`src/rtl/lsu_mem_ctrl.sv`:
```
// RV32I load/store unit in front of a byte-addressed RAM with falling-edge access.
// Optional misalignment trap is enabled by defining LSU_MISALIGN_TRAP_EN.
module lsu_mem_ctrl #(
  parameter int ADDR_WIDTH = 17
) (
  input  logic                  clk,
  input  logic                  rst,
  input  logic                  req_valid,
  output logic                  req_ready,
  input  logic                  req_we,
  input  logic [2:0]            req_funct3,
  input  logic [ADDR_WIDTH-1:0] req_addr,
  input  logic [31:0]           req_wdata,
  output logic                  rsp_valid,
  input  logic                  rsp_ready,
  output logic [31:0]           rsp_rdata,
  output logic                  rsp_err,
  output logic [ADDR_WIDTH-1:0] mem_raddr,
  output logic [ADDR_WIDTH-1:0] mem_waddr,
  output logic [31:0]           mem_wdata,
  output logic [3:0]            mem_wea,
  input  logic [31:0]           mem_rdata
);

  typedef enum logic [1:0] {
    IDLE   = 2'b00,
    ACCESS = 2'b01,
    RESP   = 2'b10
  } state_t;

  state_t                state_r, state_s;
  logic                  ready_r, rsp_valid_r, rsp_err_r, err_r, we_r;
  logic [2:0]            funct3_r;
  logic [ADDR_WIDTH-1:0] addr_r;
  logic [31:0]           wdata_r, rsp_rdata_r;
  logic [3:0]            wea_r, mask_s;
  logic [ADDR_WIDTH:0]   off_s, last_s;
  logic                  accept_s, misalign_s, err_s;

  // Lane mask of a legal access; all-zero marks an illegal funct3 for that direction
  function automatic logic [3:0] size_mask(input logic we, input logic [2:0] f3);
    logic [3:0] m;
    m = 4'b0000;
    case (f3)
      3'b000:  m = 4'b0001;
      3'b001:  m = 4'b0011;
      3'b010:  m = 4'b1111;
      3'b100:  m = we ? 4'b0000 : 4'b0001;
      3'b101:  m = we ? 4'b0000 : 4'b0011;
      default: m = 4'b0000;
    endcase
    return m;
  endfunction

  function automatic logic [31:0] load_extend(input logic [2:0] f3, input logic [31:0] d);
    logic [31:0] r;
    r = 32'h0000_0000;
    case (f3)
      3'b000:  r = {{24{d[7]}}, d[7:0]};
      3'b001:  r = {{16{d[15]}}, d[15:0]};
      3'b010:  r = d;
      3'b100:  r = {24'h00_0000, d[7:0]};
      3'b101:  r = {16'h0000, d[15:0]};
      default: r = 32'h0000_0000;
    endcase
    return r;
  endfunction

  // Screen the incoming request: illegal code, range overflow, optional misalignment
  always_comb begin
    accept_s = req_valid & ready_r;
    mask_s   = size_mask(req_we, req_funct3);
    off_s    = '0;
    case (mask_s)
      4'b0011: off_s = {{(ADDR_WIDTH-1){1'b0}}, 2'b01};
      4'b1111: off_s = {{(ADDR_WIDTH-1){1'b0}}, 2'b11};
      default: off_s = '0;
    endcase
    last_s = {1'b0, req_addr} + off_s;
`ifdef LSU_MISALIGN_TRAP_EN
    misalign_s = ((mask_s == 4'b0011) & req_addr[0]) |
                 ((mask_s == 4'b1111) & (req_addr[1:0] != 2'b00));
`else
    misalign_s = 1'b0;
`endif
    err_s = (mask_s == 4'b0000) | last_s[ADDR_WIDTH] | misalign_s;
  end

  // State register
  always_ff @(posedge clk) begin
    if (rst) begin
      state_r <= IDLE;
    end else begin
      state_r <= state_s;
    end
  end

  // Next-state logic
  always_comb begin
    state_s = state_r;
    case (state_r)
      IDLE: begin
        if (accept_s) state_s = ACCESS;
        else          state_s = IDLE;
      end
      ACCESS: state_s = RESP;
      RESP: begin
        if (rsp_ready) state_s = IDLE;
        else           state_s = RESP;
      end
      default: state_s = IDLE;
    endcase
  end

  // Request capture, single-cycle byte-enable pulse and response registers
  always_ff @(posedge clk) begin
    if (rst) begin
      ready_r     <= 1'b1;
      rsp_valid_r <= 1'b0;
      rsp_err_r   <= 1'b0;
      rsp_rdata_r <= 32'h0000_0000;
      err_r       <= 1'b0;
      we_r        <= 1'b0;
      funct3_r    <= 3'b000;
      addr_r      <= '0;
      wdata_r     <= 32'h0000_0000;
      wea_r       <= 4'b0000;
    end else begin
      case (state_r)
        IDLE: begin
          if (accept_s) begin
            ready_r  <= 1'b0;
            err_r    <= err_s;
            we_r     <= req_we;
            funct3_r <= req_funct3;
            addr_r   <= req_addr;
            wdata_r  <= req_wdata;
            wea_r    <= (req_we & ~err_s) ? mask_s : 4'b0000;
          end
        end
        ACCESS: begin
          wea_r       <= 4'b0000;
          rsp_valid_r <= 1'b1;
          rsp_err_r   <= err_r;
          // mem_rdata has settled from the falling edge inside this cycle
          rsp_rdata_r <= (err_r | we_r) ? 32'h0000_0000 : load_extend(funct3_r, mem_rdata);
        end
        RESP: begin
          if (rsp_ready) begin
            rsp_valid_r <= 1'b0;
            ready_r     <= 1'b1;
          end
        end
        default: begin
          ready_r     <= 1'b1;
          rsp_valid_r <= 1'b0;
          wea_r       <= 4'b0000;
        end
      endcase
    end
  end

  assign req_ready = ready_r;
  assign rsp_valid = rsp_valid_r;
  assign rsp_err   = rsp_err_r;
  assign rsp_rdata = rsp_rdata_r;
  assign mem_raddr = addr_r;
  assign mem_waddr = addr_r;
  assign mem_wdata = wdata_r;
  assign mem_wea   = wea_r;

endmodule

```
`config.mk`:
```
export PLATFORM = asap7
export DESIGN_NAME = lsu_mem_ctrl
export DESIGN_NICKNAME = d
export VERILOG_FILES = /design/src/rtl/lsu_mem_ctrl.sv
export SDC_FILE = /design/constraint.sdc
export NUM_CORES = 1
export LEC_CHECK = 0
export BUFFER_PORTS_ARGS = -buffer_cell BUFx4_ASAP7_75t_R
export CELL_PAD_IN_SITES_DETAIL_PLACEMENT = 1
export CELL_PAD_IN_SITES_GLOBAL_PLACEMENT = 1
export CORE_MARGIN = 1
export CORE_UTILIZATION = 40
export CORNER = BC
export DETAILED_ROUTE_END_ITERATION = 12
export GPL_ROUTABILITY_DRIVEN = 0
export PLACE_DENSITY = 0.88
export SLEW_MARGIN = 5
export SYNTH_ARGS = -nofsm -noshare
export SYNTH_HDL_FRONTEND = slang
export SYNTH_SLANG_ARGS = --single-unit
```
`constraint.sdc`:
```
# times in ps, capacitances in fF
create_clock -name clk -period 415 [get_ports clk]
set_input_delay 20.75 -clock clk [delete_from_list [all_inputs] [get_ports clk]]
set_output_delay 20.75 -clock clk [all_outputs]
set_load 1 [all_outputs]
```
==> results of run 1 <==
repair_timing:
item | CTS | global route
hold buffers | 58 | 4
setup endpoints to repair | 0 | 0
gates resized for setup | 0 | 0
hold endpoints to repair | 73 | 4
state kept, by name (all words and copies together), names as in the netlist:
register	cells
err_r	1
rsp_rdata	32
funct3_r	3
rsp_err	1
mem_wea	3
req_ready	1
rsp_valid	1
mem_wdata	32
mem_raddr	17
we_r	1
state_r	2
worst paths after layout:
check                               endpoint  slack, ps                       start  cells past startpoint
hold / removal     rsp_rdata[6]$_SDFFE_PP0P_          3                mem_rdata[6]                      3
hold reg to reg   rsp_rdata[18]$_SDFFE_PP0P_         46  rsp_rdata[18]$_SDFFE_PP0P_                      2
setup / recovery  mem_wdata[30]$_SDFFE_PP0P_        154       state_r[0]$_SDFF_PP0_                      5
setup reg to reg  mem_wdata[30]$_SDFFE_PP0P_        154       state_r[0]$_SDFF_PP0_                      5
power groups by stage:
| stage | clock network [W] | logic [W] | registers [W] |
|---|---|---|---|
| 2_1_floorplan | 0 | 0.000137 | 0.000409 |
| 3_3_place_gp | 0 | 0.000215 | 0.000412 |
| 3_5_place_dp | 0 | 0.000219 | 0.000412 |
| 4_1_cts | 0.000247 | 0.000233 | 0.000399 |
| 5_1_grt | 0.000255 | 0.000244 | 0.000401 |
| 6_report | 0.000244 | 0.000234 | 0.000399 |
final cells by class:
| type | count | share of cell area, % |
|---|---|---|
| sequential | 94 | 31.2 |
| timing repair buffer | 259 | 28.1 |
| clock inverter | 3 | 0.282 |
| multi-input combinational | 267 | 30.3 |
| inverter | 96 | 4.82 |
| tap | 92 | 3.06 |
| clock buffer | 13 | 2.16 |
stage by stage:
stage	total power [W]	area, um^2	setup WS (ps)	hold WS (ps)	utilization [%]
6_report	0.000877	87.8	154	3.16	56.7
5_1_grt	0.000900	87.8	146	0.746	56.7
4_1_cts	0.000879	87.5	157	0.364	56.5
3_5_place_dp	0.000632	81.1	155	46.4	52.4
3_3_place_gp	0.000628	81.1	161	45.6	52.4
2_1_floorplan	0.000546	62.6	247	28.6	-
cell families (layout without fill, tap and decap cells):
family	count (synthesis)	after routing	synth area share, %
compound gates	150	150	25.5
xor+xnor	1	1	0.256
buf+inv	148	371	13.7
flops	94	94	43.8
simple gates	116	116	16.8
critical path, cell delays in order, from the launching register on:
cell      delay [ps]
DFFHQNx1          49
INVx2             30
OR3x2             80
BUFx6f            45
NAND2x1           15
OA211x2           21
cells in the final DEF (no fill, tap or decap):
master    netlist  layout
NAND2x1        73      73
AND3x4          1       1
INVx3           0       2
AO21x1         39      39
OR3x2           0       1
INVx2           2       2
NAND2x2         1       1
INVx5           0       1
NOR2x1          4       4
AND3x1          3       3
OA211x2        55      55
AND2x2         21      21
XNOR2x2         1       1
BUFx12          0       2
AOI21x1        17      17
AND4x1          6       6
INVx1          94      94
BUFx4           0     202
DFFHQNx1       94      94
AND5x1          1       1
BUFx24          0       1
NAND3x1         1       1
OA21x2         28      28
BUFx2          38      63
BUFx3           9       2
AO32x1         11      11
BUFx6f          1       2
OR3x1           5       4
routing by layer:
layer	track usage (%)	up-vias
M5	4.07	0
M4	4.53	114
M7	0	-
M3	21.2	296
M1	-	2070
M2	17.8	2722
M6	0	0
==> summary.md, run 1 <==
| Metric | Value |
|---|---|
| Initial Util | around two fifths |
| Top FF cell, synth | DFFHQNx1 |
| Die Span Y | 14.5 um |
| Final net count | 816 |
| H-tree Lvls | 3 |
| Logic pwr share | 26.7% |
| Die W | approximately 15 um |
| DR vias/cell | around 6.3 |
| Clk buf depth | 2 |
| Setup Buffers After CTS | 0 |
| M2 wire length | between 500 and 600 um |
| Tightest Pin Transition | 148 ps |
| Crit path max fanout | between 40 and 50 |
| Int Pwr | 0.000641 W |
| Clk pwr share | ~28% |
| Syn Nets | between 500 and 600 |
| Commonest cells in the synthesized netlist | DFFHQNx1, INVx1, NAND2x1 |
| Drt first pass iters | 3 |
| DRC viols | 0 |
| Congestion Overflow GR | 0 |
| Synth Register Bits | 94 |
| Status | completed |
| Number of DRC markers in iteration 0 | between 100 and 150 |
| Gate count of the mapped netlist | just over 500 |
| Flop pwr share | between 40% and 50% |
| Die Area | about 210 um^2 |
| Area contributors post-synth | DFFHQNx1, OA211x2, NAND2x1, INVx1, AO21x1 |
| Switch Pwr | around 0.00024 W |
| # diodes | 0 |
| Top cell type's share of synthesized area | ~44% |
| Wirelength per Cell | ~2.1 um |
| Area occupied by multi-input gates | between 20 and 30 um^2 |
| Post-DP HPWL | about 1.2 mm |
| Share of layout cells above drive strength 1 | ~53% |
| Hold Crit Class | in2reg |
| Final Cycle Share | a little over three fifths |
| Synth cell types | 24 |
| Syn avg cell area | between 0.1 and 0.15 um^2 |
| Critical Path Sink Type | register |
| F_max | approximately 3.8 GHz |
| Top sig layer | M5 |
| Cell taking the most area after synthesis | DFFHQNx1 |
| Asr flop ratio synth | 0% |
| Crit path time final | about 260 ps |
| Rows | 46 |
| Number of global-route vias before repair | 5472 |
| Clock transition at the registers of the reported paths | 21 ps |
| Final setup vio count | 0 |
| Area Overhead vs Synth | 40.3% |
| CTS root buffer | BUFx4 |
| Register area | between 20 and 30 um^2 |
| DP Cell Count | between 700 and 800 |
| Port Buffers | approximately 190 |
| First-pass GRT wire length | around 2.6 mm |
| Slew margin rel. | 53.7% |
| Largest net degree at the start of global routing | 54 |
| GRT Util Overall | about 9.8% |
| Post-synthesis cell area | roughly 63 um^2 |
| Sw Ratio | a little over a quarter |
| Cell Count, Final, Fillers Out | 824 |
| Fillers | roughly 1100 |
| Pleak | between 50 and 60 nW |
| Yosys warning count | 1 |
| Startpoint type of the worst setup path | register |
| Worst VDD drop | a little over 3 mV |
| Post-DRT Antenna Nets | 0 |
| CTS sink cnt | 94 |
| RSZ-0062 raised after global routing | false |
| Core box area | 155 um^2 |
| Max-slew violation count | 0 |
| Critical path class | reg2reg |
| Final WL | roughly 1.7 mm |
| MaxCap Viol Count | 0 |
| M4 wire length | between 150 and 200 um |
| Critical Path AT | roughly 300 ps |
| Worst-Skew Late Latency | between 40 and 50 ps |
| Worst Path Required | around 460 ps |
| Sequential cell area fraction in the yosys report | roughly 44% |
| # IOs | roughly 190 |
| Fin. Hold Viols | 0 |
| Setup TNS | 0 ps |
| Wire length on M3 | between 800 and 900 um |
| Via count | between 5000 and 6000 |
| Clock skew | approximately 2.9 ps |
| CTS tree | done |
| Cts bufs inserted | 9 |
| Pwr dens | 9990 nW/um^2 |
Power figures use the tool's default switching activity.
==> inputs of run 2 (changes only) <==
--- a/config.mk
+++ b/config.mk
@@ -5,15 +5,16 @@
 export SDC_FILE = /design/constraint.sdc
 export NUM_CORES = 1
 export LEC_CHECK = 0
+export ABC_AREA = 1
 export BUFFER_PORTS_ARGS = -buffer_cell BUFx4_ASAP7_75t_R
 export CELL_PAD_IN_SITES_DETAIL_PLACEMENT = 1
 export CELL_PAD_IN_SITES_GLOBAL_PLACEMENT = 1
 export CORE_MARGIN = 1
-export CORE_UTILIZATION = 40
+export CORE_UTILIZATION = 38
 export CORNER = BC
 export DETAILED_ROUTE_END_ITERATION = 12
 export GPL_ROUTABILITY_DRIVEN = 0
-export PLACE_DENSITY = 0.88
+export PLACE_DENSITY = 0.84
 export SLEW_MARGIN = 5
 export SYNTH_ARGS = -nofsm -noshare
 export SYNTH_HDL_FRONTEND = slang
==> constraint.sdc (replaced) <==
# times in ps, capacitances in fF
create_clock -name clk -period 250 [get_ports clk]
set_input_delay 12.5 -clock clk [delete_from_list [all_inputs] [get_ports clk]]
set_output_delay 12.5 -clock clk [all_outputs]
set_load 1 [all_outputs]
==> run 2 against run 1 <==
Compared with the run above: worst setup slack lost 110 ps; combinational power grew 140%; count of clock-buffer cells in the layout grew 2; register-to-register slack lost 110 ps; critical endpoint is now funct3_r[2]$_SDFFE_PP0P_; largest cell class is now non-clock buffers.
==> summary.md, run 2 <==
| Metric | Value |
|---|---|
| CP bufs+invs | 2 (unchanged) |
| Cell taking the most area after synthesis | DFFHQNx1 (unchanged) |
| Sequential cell area fraction in the yosys report | 42.9% (was 43.8%) |
| CTS sink cnt | 94 (unchanged) |
| # diodes | 0 (unchanged) |
| Post-synthesis cell area | 63.8 um^2 (was 62.6 um^2) |
| Wirelength per Cell | 2.11 um (was 2.07 um) |
| Worst Path Required | 291 ps (was 457 ps) |
| Slew margin rel. | 71.9% (was 53.7%) |
| Top cell type's share of synthesized area | 42.9% (was 43.8%) |
| F_max | 4.91 GHz (was 3.84 GHz) |
| Number of global-route vias before repair | 5939 (was 5472) |
| Most common cell after layout, fill and taps aside | BUFx4 (unchanged) |
| Worst VDD drop | 4.09 mV (was 3.02 mV) |
| Final setup vio count | 0 (unchanged) |
| Post-route core utilization | 58.4% (was 56.7%) |
| Critical Path AT | 245 ps (was 303 ps) |
| DRC viols | 0 (unchanged) |
| Crit path time final | 204 ps (was 261 ps) |
| Largest net degree at the start of global routing | 33 (was 54) |
| Setup Buffers After CTS | 0 (unchanged) |
| Final Cycle Share | 81.5% (was 62.8%) |
| Clk buf depth | 2 (unchanged) |
| Most frequent cell after synthesis | OA21x2 |
| Hold Crit Class | in2reg (unchanged) |
| Post-DP HPWL | 1.26 mm (was 1.22 mm) |
| Die Area | 224 um^2 (was 210 um^2) |
| Congestion Overflow GR | 0 (unchanged) |
| Synth Register Bits | 94 (unchanged) |
| Highest-count cells in the layout ignoring fill and taps | BUFx4, BUFx2, OA21x2, INVx1, DFFHQNx1 (was BUFx4, INVx1, DFFHQNx1, NAND2x1, BUFx2) |
| Placed Instance Area | 83.5 um^2 (was 81.1 um^2) |
| Status | completed (unchanged) |
| Pleak | 61.7 nW (was 57.0 nW) |
| Startpoint type of the worst setup path | register (unchanged) |
| Crit path max fanout | 31 (was 44) |
| Area Overhead vs Synth | 49.8% (was 40.3%) |
| R2R Setup Slk | 46 ps (was 154 ps) |
| Die W | 15.0 um (was 14.5 um) |
| Synth cell types | 21 (was 24) |
| Area contributors post-synth | DFFHQNx1, OA21x2, AO21x1, INVx1, NAND2x1 (was DFFHQNx1, OA211x2, NAND2x1, INVx1, AO21x1) |
| Tightest Pin Transition | 89.8 ps (was 148 ps) |
| Post-DRT Antenna Nets | 0 (unchanged) |
| Pwr dens | 17100 nW/um^2 (was 9990 nW/um^2) |
| # IOs | 194 (unchanged) |
| Cts bufs inserted | 9 (unchanged) |
| Worst hold slack | 5.59 ps (was 3.16 ps) |
| Post-route cell area | 95.6 um^2 (was 87.8 um^2) |
| First-pass GRT wire length | 3.09 mm (was 2.64 mm) |
| Rows | 47 (was 46) |
| Core box area | 164 um^2 (was 155 um^2) |
| Port Buffers | 193 (unchanged) |
| RSZ-0062 raised after global routing | false (unchanged) |
| Commonest cells in the synthesized netlist | OA21x2, INVx1, DFFHQNx1 (was DFFHQNx1, INVx1, NAND2x1) |
| Critical path class | reg2reg (unchanged) |
| Setup TNS | 0 ps (unchanged) |
| Die Span Y | 15.0 um (was 14.5 um) |
| Via count | 5677 (was 5202) |
| Critical Path Sink Type | register (unchanged) |
| Share of layout cells above drive strength 1 | 59.5% (was 52.6%) |
| Final net count | 916 (was 816) |
| CP delay by family, top | simple AND/OR/NAND/NOR gates (unchanged) |
| Drt first pass iters | 3 (unchanged) |
| CP peak stage delay | 50 ps (was 80 ps) |
| Syn avg cell area | 0.122 um^2 (was 0.123 um^2) |
| CP Cell Sequence | AND2x2, AND2x4, INVx2, BUFx3, NAND2x1, OA211x2 (was INVx2, OR3x2, BUFx6f, NAND2x1, OA211x2) |
| Top FF cell, synth | DFFHQNx1 (unchanged) |
| Crit path max-delay cell type | DFFHQNx1 (was OR3x2) |
| Clock transition at the registers of the reported paths | 20 ps (was 21 ps) |
| Fin. Hold Viols | 0 (unchanged) |
| Final WL | 1.95 mm (was 1.70 mm) |
| Clock skew | 2.77 ps (was 2.88 ps) |
| Asr flop ratio synth | 0% (unchanged) |
| Number of DRC markers in iteration 0 | 106 (was 114) |
| GRT Util Overall | 10.7% (was 9.78%) |
| Worst-Skew Late Latency | 48 ps (about the same) |
| CTS root buffer | BUFx4 (unchanged) |
| Gate count of the mapped netlist | 522 (was 509) |
| CTS tree | done (unchanged) |
| Max-slew violation count | 0 (unchanged) |
| Yosys warning count | 1 (unchanged) |
| MaxCap Viol Count | 0 (unchanged) |
| Syn Nets | 611 (was 598) |
| DR vias/cell | 6.13 (was 6.31) |
| Initial Util | 39.0% (was 40.4%) |
| H-tree Lvls | 3 (unchanged) |
run 2: changes by cell type in the layout (fill, tap and decap cells not counted), moves of 15 or more:
cell and change:
OA21x2 +79, BUFx2 +77, OA211x2 -53, NAND2x1 -31
AND2x2 -16, AO21x1 +15
run 2: kinds of logic (layout without fill, tap and decap cells):
family          after synthesis  in the layout  share of synthesized area [%]
simple gates                 75             75                           11.5
flops                        94             94                           42.9
compound gates              203            203                           32.5
buf+inv                     150            460                           13.1
run 2: layer usage:
| metal | vias up | GRT usage (%) | wire length [um] |
|---|---|---|---|
| M1 | 2249 | - | - |
| M2 | 2972 | 20.5 | 684 |
| M3 | 360 | 23.0 | 982 |
| M4 | 96 | 5.26 | 204 |
| M5 | 0 | 3.38 | 82 |
| M6 | 0 | 0 | 0 |
| M7 | - | 0 | 0 |
run 2: where the power goes:
group          switching (W)  leakage, nW  total, W  internal [W]
Clock               0.000189         1.64  0.000383      0.000193
Combinational       0.000238         44.8  0.000571      0.000333
Sequential         0.0000250         15.3  0.000680      0.000655
Total               0.000453         61.7   0.00163       0.00118
run 2: stage by stage:
step / setup WS [ps] / power [W] / std cells
2_1_floorplan: 78.2 / 0.00104 / 522
3_3_place_gp: 45.5 / 0.00121 / 771
3_5_place_dp: 43.4 / 0.00122 / 771
4_1_cts: 46.5 / 0.00163 / 924
5_1_grt: 36.9 / 0.00168 / 926
6_report: 46.2 / 0.00163 / 926
run 2: worst paths after layout:
path / startpoint / endpoint / cells past startpoint
hold / removal: mem_rdata[6] / rsp_rdata[6]$_SDFFE_PP0P_ / 4
setup / recovery: state_r[0]$_SDFF_PP0_ / funct3_r[2]$_SDFFE_PP0P_ / 6
hold reg to reg: rsp_valid$_SDFFE_PP0P_ / rsp_valid$_SDFFE_PP0P_ / 1
setup reg to reg: state_r[0]$_SDFF_PP0_ / funct3_r[2]$_SDFFE_PP0P_ / 6
run 2: what timing repair did:
action,in CTS,in global routing
hold buffers,137,2
endpoints found under the hold margin,86,2
resized for setup,0,0
run 2: worst register-to-register path: stages, from the launching register on:
cell	delay, ps
DFFHQNx1	50
AND2x2	26
AND2x4	33
INVx2	24
BUFx3	29
NAND2x1	13
OA211x2	20
run 2: final cells by class:
type                       instances  area, um^2
clock inverter                     1      0.0729
multi-input combinational        278        28.1
fill                            1273        68.1
timing repair buffer             342        30.9
sequential                        94        27.4
inverter                         102        4.52
clock buffer                      15        1.92
tap                               94        2.74
